--- config.mk ---
export PLATFORM = ihp-sg13g2
export DESIGN_NAME = transition_logger
export DESIGN_NICKNAME = d
export VERILOG_FILES = /design/src/rtl/transition_logger.sv
export SDC_FILE = /design/constraint.sdc
export NUM_CORES = 1
export LEC_CHECK = 0
export BUFFER_PORTS_ARGS = -buffer_cell sg13g2_buf_2
export CAP_MARGIN = 25
export CORE_MARGIN = 20
export CORE_UTILIZATION = 50
export DETAILED_ROUTE_END_ITERATION = 10
export PLACE_DENSITY = 0.66
export SYNTH_ARGS = -nofsm -noshare
export SYNTH_HDL_FRONTEND = slang
export SYNTH_SLANG_ARGS = --single-unit
export TNS_END_PERCENT = 100
--- constraint.sdc ---
create_clock -name clk -period 1.75 [get_ports clk]
set_input_delay 0.35 -clock clk [delete_from_list [all_inputs] [get_ports clk]]
set_output_delay 0.35 -clock clk [all_outputs]
set_load 0.02 [all_outputs]
--- src/rtl/transition_logger.sv ---
// transition_logger: logs every value change of sig_in as a {timestamp, value}
// record into a first-word-fall-through FIFO drained by a valid/ready reader.
module transition_logger #(
  parameter int WIDTH = 4,
  parameter int DEPTH = 4,
  parameter int TS_W  = 8
) (
  input  logic                       clk,
  input  logic                       rst_n,
  input  logic [WIDTH-1:0]           sig_in,
  input  logic                       rd_ready,
  input  logic                       clr_overflow,
  output logic                       rd_valid,
  output logic [TS_W-1:0]            rd_ts,
  output logic [WIDTH-1:0]           rd_value,
  output logic [$clog2(DEPTH):0]     level,
  output logic                       overflow,
  output logic [7:0]                 drop_cnt
);

  localparam int PW = $clog2(DEPTH);
  localparam int LW = PW + 1;

  typedef struct packed {
    logic [TS_W-1:0]  ts;
    logic [WIDTH-1:0] value;
  } rec_t;

  rec_t             mem [DEPTH];
  rec_t             head_q;
  rec_t             new_rec;
  rec_t             head_nxt;

  logic [TS_W-1:0]  ts_q;
  logic             armed;
  logic [WIDTH-1:0] last_q;
  logic [PW-1:0]    wr_ptr;
  logic [PW-1:0]    rd_ptr;
  logic [PW-1:0]    rd_nxt;
  logic [LW-1:0]    level_q;
  logic [LW-1:0]    level_nxt;
  logic             ovf_q;
  logic [7:0]       drop_q;

  logic             change;
  logic             pop;
  logic             full;
  logic             push;
  logic             drop;

  // Event detection, push/pop/drop decisions and next head record
  always_comb begin
    new_rec   = '{ts: ts_q, value: sig_in};
    change    = armed && (sig_in != last_q);
    pop       = (level_q != '0) && rd_ready;
    full      = (level_q == LW'(DEPTH));
    push      = change && (!full || pop);
    drop      = change && full && !pop;
    rd_nxt    = rd_ptr + PW'(pop);
    level_nxt = level_q + LW'(push) - LW'(pop);
    // The slot being written becomes head only when the FIFO was
    // effectively empty after this edge's pop.
    if (push && (rd_nxt == wr_ptr)) begin
      head_nxt = new_rec;
    end else begin
      head_nxt = mem[rd_nxt];
    end
  end

  // Free-running timestamp and baseline capture
  always_ff @(posedge clk) begin
    if (!rst_n) begin
      ts_q   <= '0;
      armed  <= 1'b0;
      last_q <= '0;
    end else begin
      ts_q   <= ts_q + 1'b1;
      armed  <= 1'b1;
      last_q <= sig_in;
    end
  end

  // Record storage; contents are don't-care until pointed at
  always_ff @(posedge clk) begin
    if (push) begin
      mem[wr_ptr] <= new_rec;
    end
  end

  // Pointers, occupancy and registered head presentation
  always_ff @(posedge clk) begin
    if (!rst_n) begin
      wr_ptr  <= '0;
      rd_ptr  <= '0;
      level_q <= '0;
      head_q  <= '0;
    end else begin
      if (push) begin
        wr_ptr <= wr_ptr + 1'b1;
      end
      rd_ptr  <= rd_nxt;
      level_q <= level_nxt;
      if (level_nxt != '0) begin
        head_q <= head_nxt;
      end
    end
  end

  // Sticky overflow and saturating drop counter; a drop beats a clear
  always_ff @(posedge clk) begin
    if (!rst_n) begin
      ovf_q  <= 1'b0;
      drop_q <= '0;
    end else if (drop) begin
      ovf_q <= 1'b1;
      if (clr_overflow) begin
        drop_q <= 8'd1;
      end else if (drop_q != 8'hFF) begin
        drop_q <= drop_q + 8'd1;
      end
    end else if (clr_overflow) begin
      ovf_q  <= 1'b0;
      drop_q <= '0;
    end
  end

  assign rd_valid = (level_q != '0);
  assign rd_ts    = head_q.ts;
  assign rd_value = head_q.value;
  assign level    = level_q;
  assign overflow = ovf_q;
  assign drop_cnt = drop_q;

endmodule

==> results by group, run 1 <==
Outcome
  • Status: finished, violations left
  • Failing checks: max-fanout violations

Detailed routing
  • WL Metal4: 619 µm
  • Final wirelength: 15400 µm
  • DRT iter0 DRCs: 219
  • Routed Antenna Nets: 0
  • Metal3 WL: 7140 µm
  • # DRC: 0
  • Vias per std cell: 5.82
  • Vias: 3798
  • Metal2 Wirelength: 7680 µm
  • Drt wl/cell: 23.7 µm
  • First drt pass iteration count: 4

Synth
  • Top FF cell, synth: dfrbpq_1
  • Yosys Warn Count: 1
  • Syn avg cell area: 17.3 µm²
  • Synth cell types: 33
  • #FFs+latches synth: 89
  • Synth Cell Area: 8820 µm²
  • Seq/Total Area, Yosys: 0.494
  • Mapped Cells: 510

STA
  • Period utilization: 0.874
  • Relative slew slack: 0.863
  • Worst slew pin tran: 0.343 ns
  • RSZ-0062 raised after global routing: false
  • Min Tclk post-route: 1.53 ns
  • Slew Limit Fails: 0
  • Final setup fails: 0
  • Setup TNS Final: 0 ns
  • Final hold violations: 0
  • Max-fanout violation count: 1
  • Worst Clk Skew: 0.00613 ns
  • Highest clock rate: 654 MHz

CTS
  • Clk pin slew, worst setup/hold paths: 0.03 ns
  • Clock Latency Late Sink: 0.34 ns
  • CTS H-tree lvls: 4
  • # resized after CTS: 0
  • CTS Buf Count: 17
  • Max clock buf depth: 2
  • CTS tree: done
  • CTS Hold Bufs: 0
  • Root Buffer: buf_4
  • Post-CTS setup buffer count: 0
  • Clk sinks: 89

Floorplan
  • Die footprint: 29900 µm²
  • Core region area: 17000 µm²
  • Initial Util: 0.518
  • Well Taps: 0
  • Die Y: 173 µm
  • Row count: 34
  • Die W: 173 µm
  • IO Count: 33

Global routing
  • Largest net degree at the start of global routing: 17
  • Global-route usage over all layers: 0.0708
  • Wire length of the first global-routing pass: 24600 µm
  • GRT overflow: 0
  • Initial antenna violation count: 0
  • Number of global-route vias before repair: 3933

Cells and area
  • Share of cells above drive strength 1: 0.0995
  • Fin util: 0.584
  • Antenna diodes: 0
  • Most frequent cells in the layout: dfrbpq_1 (89), tiehi (89), buf_1 (47), a21oi_1 (43), o21ai_1 (42)
  • # fillers: 940
  • Final net count: 656
  • Area grow syn2layout: 12.7%

Power and ir drop
  • Total leakage power: 484 nW
  • Pwr Density: 528 nW/µm²
  • Worst VDD drop: 0.00718 V
  • Power Total: 5.25 mW

Place
  • Final HPWL DP: 12100 µm
  • Gpl congestion: 0.515
  • IO Port Bufs: 32

Worst setup path
  • Worst setup EP type: flop
  • Largest fanout on the critical path: 8
  • Worst EP required: 1.97 ns
  • Critical path arrival: 1.75 ns
  • Crit Path Class: reg -> reg
  • Type of origin of the critical path: flop

Run
  • Max-cap violation count: 0

Worst hold path
  • Min-Delay Path Class: in -> reg
==> power breakdown <==
group	internal [mW]	switching, mW	total [mW]
Clock	0.701	0.512	1.21
Sequential	3.14	0.117	3.25
Combinational	0.340	0.444	0.785
==> through the flow <==
stage / instance area [µm²] / hold WS (ns) / setup slack, ns / std cells
finish: 9940 / 0.200 / 0.220 / 653
global route: 9940 / 0.183 / 0.105 / 653
CTS: 9940 / 0.185 / 0.240 / 653
detailed placement: 9510 / 0.282 / 0.0981 / 629
global placement: 9510 / 0.281 / 0.152 / 629
floorplan: 9460 / 0.263 / 0.367 / 598
==> metal layers <==
metal,global-route usage,vias up,share of wire
Metal2,0.170,1668,0.50
Metal1,-,2013,-
Metal4,0,2,0.040
Metal3,0.119,115,0.46
Metal5,0,-,0.000065
==> synthesized netlist by cell type, drive strengths merged, types with 16 or more instances <==
cell | number | area share
nor2b | 16 | 0.016
mux2 | 37 | 0.076
nor2 | 27 | 0.023
nor3 | 29 | 0.031
nand2 | 22 | 0.020
dfrbpq | 89 | 0.49
inv | 32 | 0.020
and2 | 16 | 0.016
o21ai | 42 | 0.043
nand3 | 23 | 0.024
buf | 53 | 0.075
a21oi | 45 | 0.048
==> critical path: stages (launching register included) <==
cell and delay [ns]:
dfrbpq_1 0.25, nor3_2 0.21, inv_4 0.07, a21oi_1 0.29
buf_1 0.24, a22oi_1 0.11, a21o_1 0.14, nand3_1 0.06
a21oi_1 0.06
==> path summary, 6_finish.rpt <==
| check | endpoint | start | cells after the start | slack [ns] |
|---|---|---|---|---|
| setup / recovery | rd_ts[4] | level[1] | 8 | 0.22 |
| hold / removal | rd_value[3] | rst_n | 3 | 0.20 |
| setup reg to reg | rd_ts[4] | level[1] | 8 | 0.22 |
| hold reg to reg | mem[3][7] | mem[3][7] | 2 | 0.29 |
==> sequential cells by signal, summed over array words and instances (netlist names), 2 cells and up <==
signal and flops:
rd_ptr 2, mem 48, last_q 4, wr_ptr 2
drop_cnt 8, rd_ts 8, rd_value 4, ts_q 8
level 3
==> cell type report <==
class,count,area [µm²],share of cell area
clock buffer,17,392,0.0394
clock inverter,7,38.1,0.00383
inverter,32,180,0.0181
multi-input combinational,335,3620,0.364
sequential,89,4360,0.439
tie,89,646,0.0650
timing repair buffer,84,711,0.0715
==> logic make-up (layout without fill, tap and decap cells) <==
kind of cell,after synthesis,count (layout),share of synthesized area
AO/OA/AOI/OAI,125,125,0.145
XOR/XNOR,20,20,0.0329
buffers and inverters,85,140,0.0952
flip-flops,89,89,0.494
multiplexers,37,37,0.0761
other,1,89,0.000823
AND/OR/NAND/NOR,153,153,0.155
No activity file was read; power rests on OpenSTA's default activity.
==> run 2: changes to the inputs <==
CORE_MARGIN = 22   (was 20)
CORE_UTILIZATION = 46   (was 50)
PLACE_DENSITY = 0.61   (was 0.66)
==> run 2 against run 1 <==
The run still ends with max-fanout violations unresolved; via count grew 0.16%; die area up 11%; utilization down 5.5 points; clock power about the same; cell area is 0.13% higher; cell count increased by 0.31%; sequential power about the same; register-to-register slack better by 0.08 ns; critical path type unchanged.
==> results by group, run 2 (same netlist as run 1, synthesis figures left out) <==
STA
  • Relative slew slack: 0.908
  • Worst slew pin tran: 0.231 ns
  • Setup TNS Final: 0 ns
  • Highest clock rate: 688 MHz
  • Period utilization: 0.831
  • Slew Limit Fails: 0
  • Final hold violations: 0
  • Worst Clk Skew: 0.00552 ns
  • Min Tclk post-route: 1.45 ns
  • Max-fanout violation count: 1
  • RSZ-0062 raised after global routing: false
  • Final setup fails: 0

Power and ir drop
  • Worst VDD drop: 0.00544 V
  • Total leakage power: 590 nW
  • Pwr Density: 529 nW/µm²
  • Power Total: 5.27 mW

CTS
  • Root Buffer: buf_4
  • CTS Hold Bufs: 0
  • # resized after CTS: 0
  • Post-CTS setup buffer count: 0
  • Clock Latency Late Sink: 0.34 ns
  • CTS Buf Count: 17
  • CTS H-tree lvls: 4
  • Max clock buf depth: 2
  • CTS tree: done
  • Clk pin slew, worst setup/hold paths: 0.03 ns
  • Clk sinks: 89

Place
  • Final HPWL DP: 12200 µm
  • Gpl congestion: 0.518
  • IO Port Bufs: 32

Worst hold path
  • Hold Path Stages: 3
  • WHS Endpoint: rd_ts[7]
  • HP Start: rst_n
  • Min-Delay Path Class: in -> reg

Worst setup path
  • Worst setup EP type: flop
  • R2r setup slk: 0.30 ns
  • Worst EP required: 1.97 ns
  • Crit Path Class: reg -> reg
  • CP peak stage delay: 0.25 ns
  • Worst path slowest cell: dfrbpq_1
  • Type of origin of the critical path: flop
  • Critical path arrival: 1.67 ns
  • Worst path most repeated cell: buf_1
  • Crit path cell chain: nor3_2, nor2_1, buf_1, buf_1, a22oi_1, a21o_1, nand3_1, a21oi_1
  • Reg2Reg Depth: 8
  • Worst r2r src: level[1]
  • Largest fanout on the critical path: 8
  • RR Endpoint: rd_ts[6]

Outcome
  • Status: finished, violations left
  • Failing checks: max-fanout violations

Global routing
  • Global-route usage over all layers: 0.0656
  • Metal4 Resource Use GR: 0
  • Initial antenna violation count: 0
  • Largest net degree at the start of global routing: 17
  • Number of global-route vias before repair: 3982
  • Top Usage Layer GRT: Metal2
  • Wire length of the first global-routing pass: 25100 µm
  • Grt Metal2 use: 0.155
  • GRT overflow: 0
  • GR Metal3 Demand/Resource: 0.112

Floorplan
  • Die footprint: 33300 µm²
  • Initial Util: 0.469
  • IO Count: 33
  • Well Taps: 0
  • Row count: 36
  • Die Y: 182 µm
  • Core region area: 18800 µm²
  • Die W: 182 µm

Cells and area
  • Share of cells above drive strength 1: 0.105
  • Final net count: 658
  • Area grow syn2layout: 12.8%
  • Most frequent cells in the layout: dfrbpq_1 (89), tiehi (89), buf_1 (45), a21oi_1 (43), o21ai_1 (42)
  • Max FFs per register: 48
  • Biggest register: mem
  • Antenna diodes: 0

Detailed routing
  • Vias per std cell: 5.81
  • Vias: 3804
  • Drt wl/cell: 23.7 µm
  • First drt pass iteration count: 4
  • Routed Antenna Nets: 0
  • # DRC: 0
  • DRT iter0 DRCs: 163
  • Final wirelength: 15500 µm

Run
  • Max-cap violation count: 0
-- run 2: how the worst max path moves through the flow --
stage                     slack (ns)  cells past startpoint      start     endpoint
after floorplan                 0.37                      9  sig_in[1]    mem[1][4]
after global placement          0.16                      8  sig_in[3]     rd_ts[5]
after detailed placement        0.11                      8  sig_in[3]     rd_ts[4]
after CTS                       0.31                      9   level[1]  rd_value[3]
after global routing            0.20                      9   level[1]  rd_value[3]
final                           0.30                      8   level[1]     rd_ts[6]
-- run 2: cell type report --
class	count	area, µm²
fill	1097	8860
sequential	89	4360
multi-input combinational	335	3620
timing repair buffer	86	724
tie	89	646
clock buffer	17	392
inverter	32	180
clock inverter	7	38.1
-- run 2: critical path: cells and delay by family, from the launching register on --
kind	cells	cell delay [ns]
compound gates	3	0.31
buf+inv	2	0.33
flops	1	0.25
simple gates	3	0.44
-- run 2: stage by stage --
stage	worst slack (ns)	util	std cells	cell area, µm²	hold slack [ns]
4_1_cts	0.307	0.529	655	9960	0.196
3_5_place_dp	0.110	0.506	631	9530	0.280
5_1_grt	0.205	0.529	655	9960	0.190
2_1_floorplan	0.367	-	598	9460	0.263
3_3_place_gp	0.155	0.506	631	9530	0.281
6_report	0.296	0.529	655	9960	0.201
-- run 2: metal layers --
| layer | wire length [µm] | part of all wire |
|---|---|---|
| Metal3 | 7520 | 0.48 |
| Metal4 | 255 | 0.016 |
| Metal5 | 0 | 0 |
| Metal2 | 7740 | 0.50 |
-- run 2: where the power goes --
group | switching (mW) | total, mW | internal (mW)
registers | 0.122 | 3.26 | 3.14
clock network | 0.524 | 1.23 | 0.702
logic | 0.441 | 0.781 | 0.340
total | 1.09 | 5.27 | 4.18
==> run 3: changes to the inputs <==
ABC_AREA = 1   (was unset)
clock period = 1.45 ns   (was 1.75 ns; I/O delays follow)
==> run 3 against run 2 <==
The run ends with max-fanout violations, negative setup slack unresolved; largest cell class unchanged; area after synthesis decreased by 8.4%; cell count is 11% higher; clock skew is 0.0010 ns lower; cell area up 2.1%; highest routed layer unchanged; sequential share of layout area fell by 0.84 points; critical path depth increased by 6; clock power is 20% higher.
==> results by group, run 3 <==
CTS
  • CTS H-tree lvls: 4
  • Max clock buf depth: 2
  • Root Buffer: buf_4
  • Clock Latency Late Sink: 0.33 ns
  • CTS Buf Count: 17
  • CTS Hold Bufs: 0
  • Clk pin slew, worst setup/hold paths: 0.04 ns
  • Clk sinks: 89
  • CTS tree: done

STA
  • Final hold violations: 0
  • Min Tclk post-route: 1.46 ns
  • Final setup fails: 2
  • Period utilization: 1.00
  • RSZ-0062 raised after global routing: true
  • Highest clock rate: 687 MHz
  • Worst Clk Skew: 0.00448 ns
  • Relative slew slack: 0.925
  • Worst slew pin tran: 0.188 ns
  • Max-fanout violation count: 1
  • Slew Limit Fails: 0
  • Fin worst setup slack: -0.00515 ns

Floorplan
  • Well Taps: 0
  • Core region area: 17000 µm²
  • Die W: 177 µm
  • IO Count: 33
  • Initial Util: 0.476
  • Row count: 34
  • Die footprint: 31200 µm²
  • Die Y: 177 µm

Place
  • Placed Instance Area: 9520 µm²
  • Final HPWL DP: 11000 µm
  • Gpl congestion: 0.478
  • Dpl cells: 692
  • IO Port Bufs: 32

Cells and area
  • Final net count: 727
  • Most frequent cells in the layout: tiehi (89), dfrbpq_1 (85), nand2_1 (78), inv_1 (65), o21ai_1 (63)
  • Antenna diodes: 0
  • Share of cells above drive strength 1: 0.206
  • Max FFs per register: 48
  • # fillers: 936
  • Leading cell type in the layout, fill and taps excluded: tiehi
  • Final std cells w/o fill: 724
  • Post-route cell area: 10200 µm²
  • Area grow syn2layout: 25.8%
  • Biggest register: mem

Global routing
  • GRT overflow: 0
  • Global-route usage over all layers: 0.0628
  • Initial antenna violation count: 0
  • Number of global-route vias before repair: 3791
  • Largest net degree at the start of global routing: 17
  • Wire length of the first global-routing pass: 22500 µm

Worst setup path
  • Crit. Startpoint: level[1]
  • Crit path cell chain: nor2_2, nand2_2, nand2_2, xor2_1, buf_2, xnor2_1, nor2_1, nor2b_2, inv_4, buf_8, nor2_1, nor2_1, nand2_1, nor2b_1
  • Largest fanout on the critical path: 4
  • Worst EP required: 1.67 ns
  • Crit Path Class: reg -> reg
  • CP peak stage delay: 0.19 ns
  • Worst path slowest cell: dfrbpq_2
  • Worst r2r src: level[1]
  • Worst setup EP type: flop
  • Reg2Reg Depth: 14
  • Worst path most repeated cell: nor2_1
  • Type of origin of the critical path: flop
  • Critical path arrival: 1.67 ns

Run
  • Max-cap violation count: 0

Synth
  • Top FF cell, synth: dfrbpq_1
  • Synth Cell Area: 8080 µm²
  • Synth cell types: 26
  • Seq/Total Area, Yosys: 0.540
  • Top cells by area, synth: dfrbpq_1 (54%), nand2_1 (7.5%), o21ai_1 (7.1%), nor2_1 (5.5%), inv_1 (3.9%)
  • Yosys Warn Count: 1
  • Synth area leader: dfrbpq_1
  • Mapped Cells: 515
  • Share of the synthesized area in the top cell type: 0.540
  • Syn avg cell area: 15.7 µm²
  • Most frequent cell after synthesis: dfrbpq_1
  • #FFs+latches synth: 89
  • Post-synth top cells: dfrbpq_1 (89), nand2_1 (83), o21ai_1 (63)

Detailed routing
  • Vias: 3665
  • Vias per std cell: 5.06
  • Drt wl/cell: 19.5 µm
  • DRT iter0 DRCs: 128
  • Routed Antenna Nets: 0
  • First drt pass iteration count: 6
  • # DRC: 0
  • Final wirelength: 14100 µm

Power and ir drop
  • Worst VDD drop: 0.0270 V
  • Pwr Density: 859 nW/µm²
  • Total leakage power: 477 nW

Worst hold path
  • HP Start: rst_n
  • Hold Path Stages: 1
  • Min-Delay Path Class: in -> reg

Outcome
  • Status: finished, violations left
  • Failing checks: max-fanout violations, negative setup slack
run 3: changes by cell type in the layout (fill, tap and decap cells not counted), moves of 19 or more:
cell     before  now
nand2_1      18   78
o21ai_1      42   63
inv_1        38   65
mux2_1       37   12
nor2_2        3   23
nand2_2       4   23
run 3: final timing paths:
path                 end  slack, ns
min reg2reg   mem[1][10]       0.29
min                armed       0.10
max          rd_value[1]     -0.005
max reg2reg  rd_value[1]     -0.005
run 3: layout make-up:
| type | instances | area, µm² | area share |
|---|---|---|---|
| sequential | 89 | 4370 | 0.430 |
| inverter | 60 | 334 | 0.0328 |
| clock inverter | 7 | 38.1 | 0.00375 |
| tie | 89 | 646 | 0.0635 |
| clock buffer | 17 | 392 | 0.0386 |
| timing repair buffer | 122 | 1200 | 0.118 |
| multi-input combinational | 340 | 3190 | 0.314 |
run 3: worst max-delay path: cells and delay by family, from the launching register on:
family	cells	cell delay, ns
xor gates and xnor gates	2	0.20
buffers and inverters	3	0.27
DFF	1	0.19
and+or+nand+nor	9	0.68
run 3: power breakdown:
part           switching (mW)  internal (mW)
logic                    1.55           1.61
registers               0.150           3.95
clock network           0.633          0.846
total                    2.33           6.40
run 3: per-layer routing:
layer	vias to the layer above	wire (µm)	global-route usage
Metal5	-	0	0
Metal4	0	295	0.00117
Metal3	46	5620	0.0940
Metal2	1585	8230	0.165
Metal1	2034	-	-
run 3: cells by family after synthesis:
kind of cell | after synthesis | share of synthesized area
AND/OR/NAND/NOR | 220 | 0.227
multiplexers | 12 | 0.0269
flip-flops | 89 | 0.540
AO/OA/AOI/OAI | 98 | 0.111
buffers and inverters | 85 | 0.0768
other | 1 | 0.000898
XOR/XNOR | 10 | 0.0180
run 3: through the flow:
step                setup slack [ns]   util  TNS (ns)  hold slack [ns]  total power, mW
finish                      -0.00515  0.599  -0.00562            0.104             8.74
global route                  -0.147  0.599     -1.72           0.0880             9.20
CTS                         -0.00664  0.589   -0.0339           0.0982             8.63
floorplan                    -0.0197      -   -0.0984            0.259             6.23
global placement              -0.166  0.561     -1.83            0.273             7.03
detailed placement            -0.175  0.561     -2.28            0.279             7.08
run 3: repair_timing:
item	4_1_cts	5_1_grt
pin swaps	2	12
setup buffers	2	6
endpoints found under the setup margin	13	23
gates resized for setup	8	29
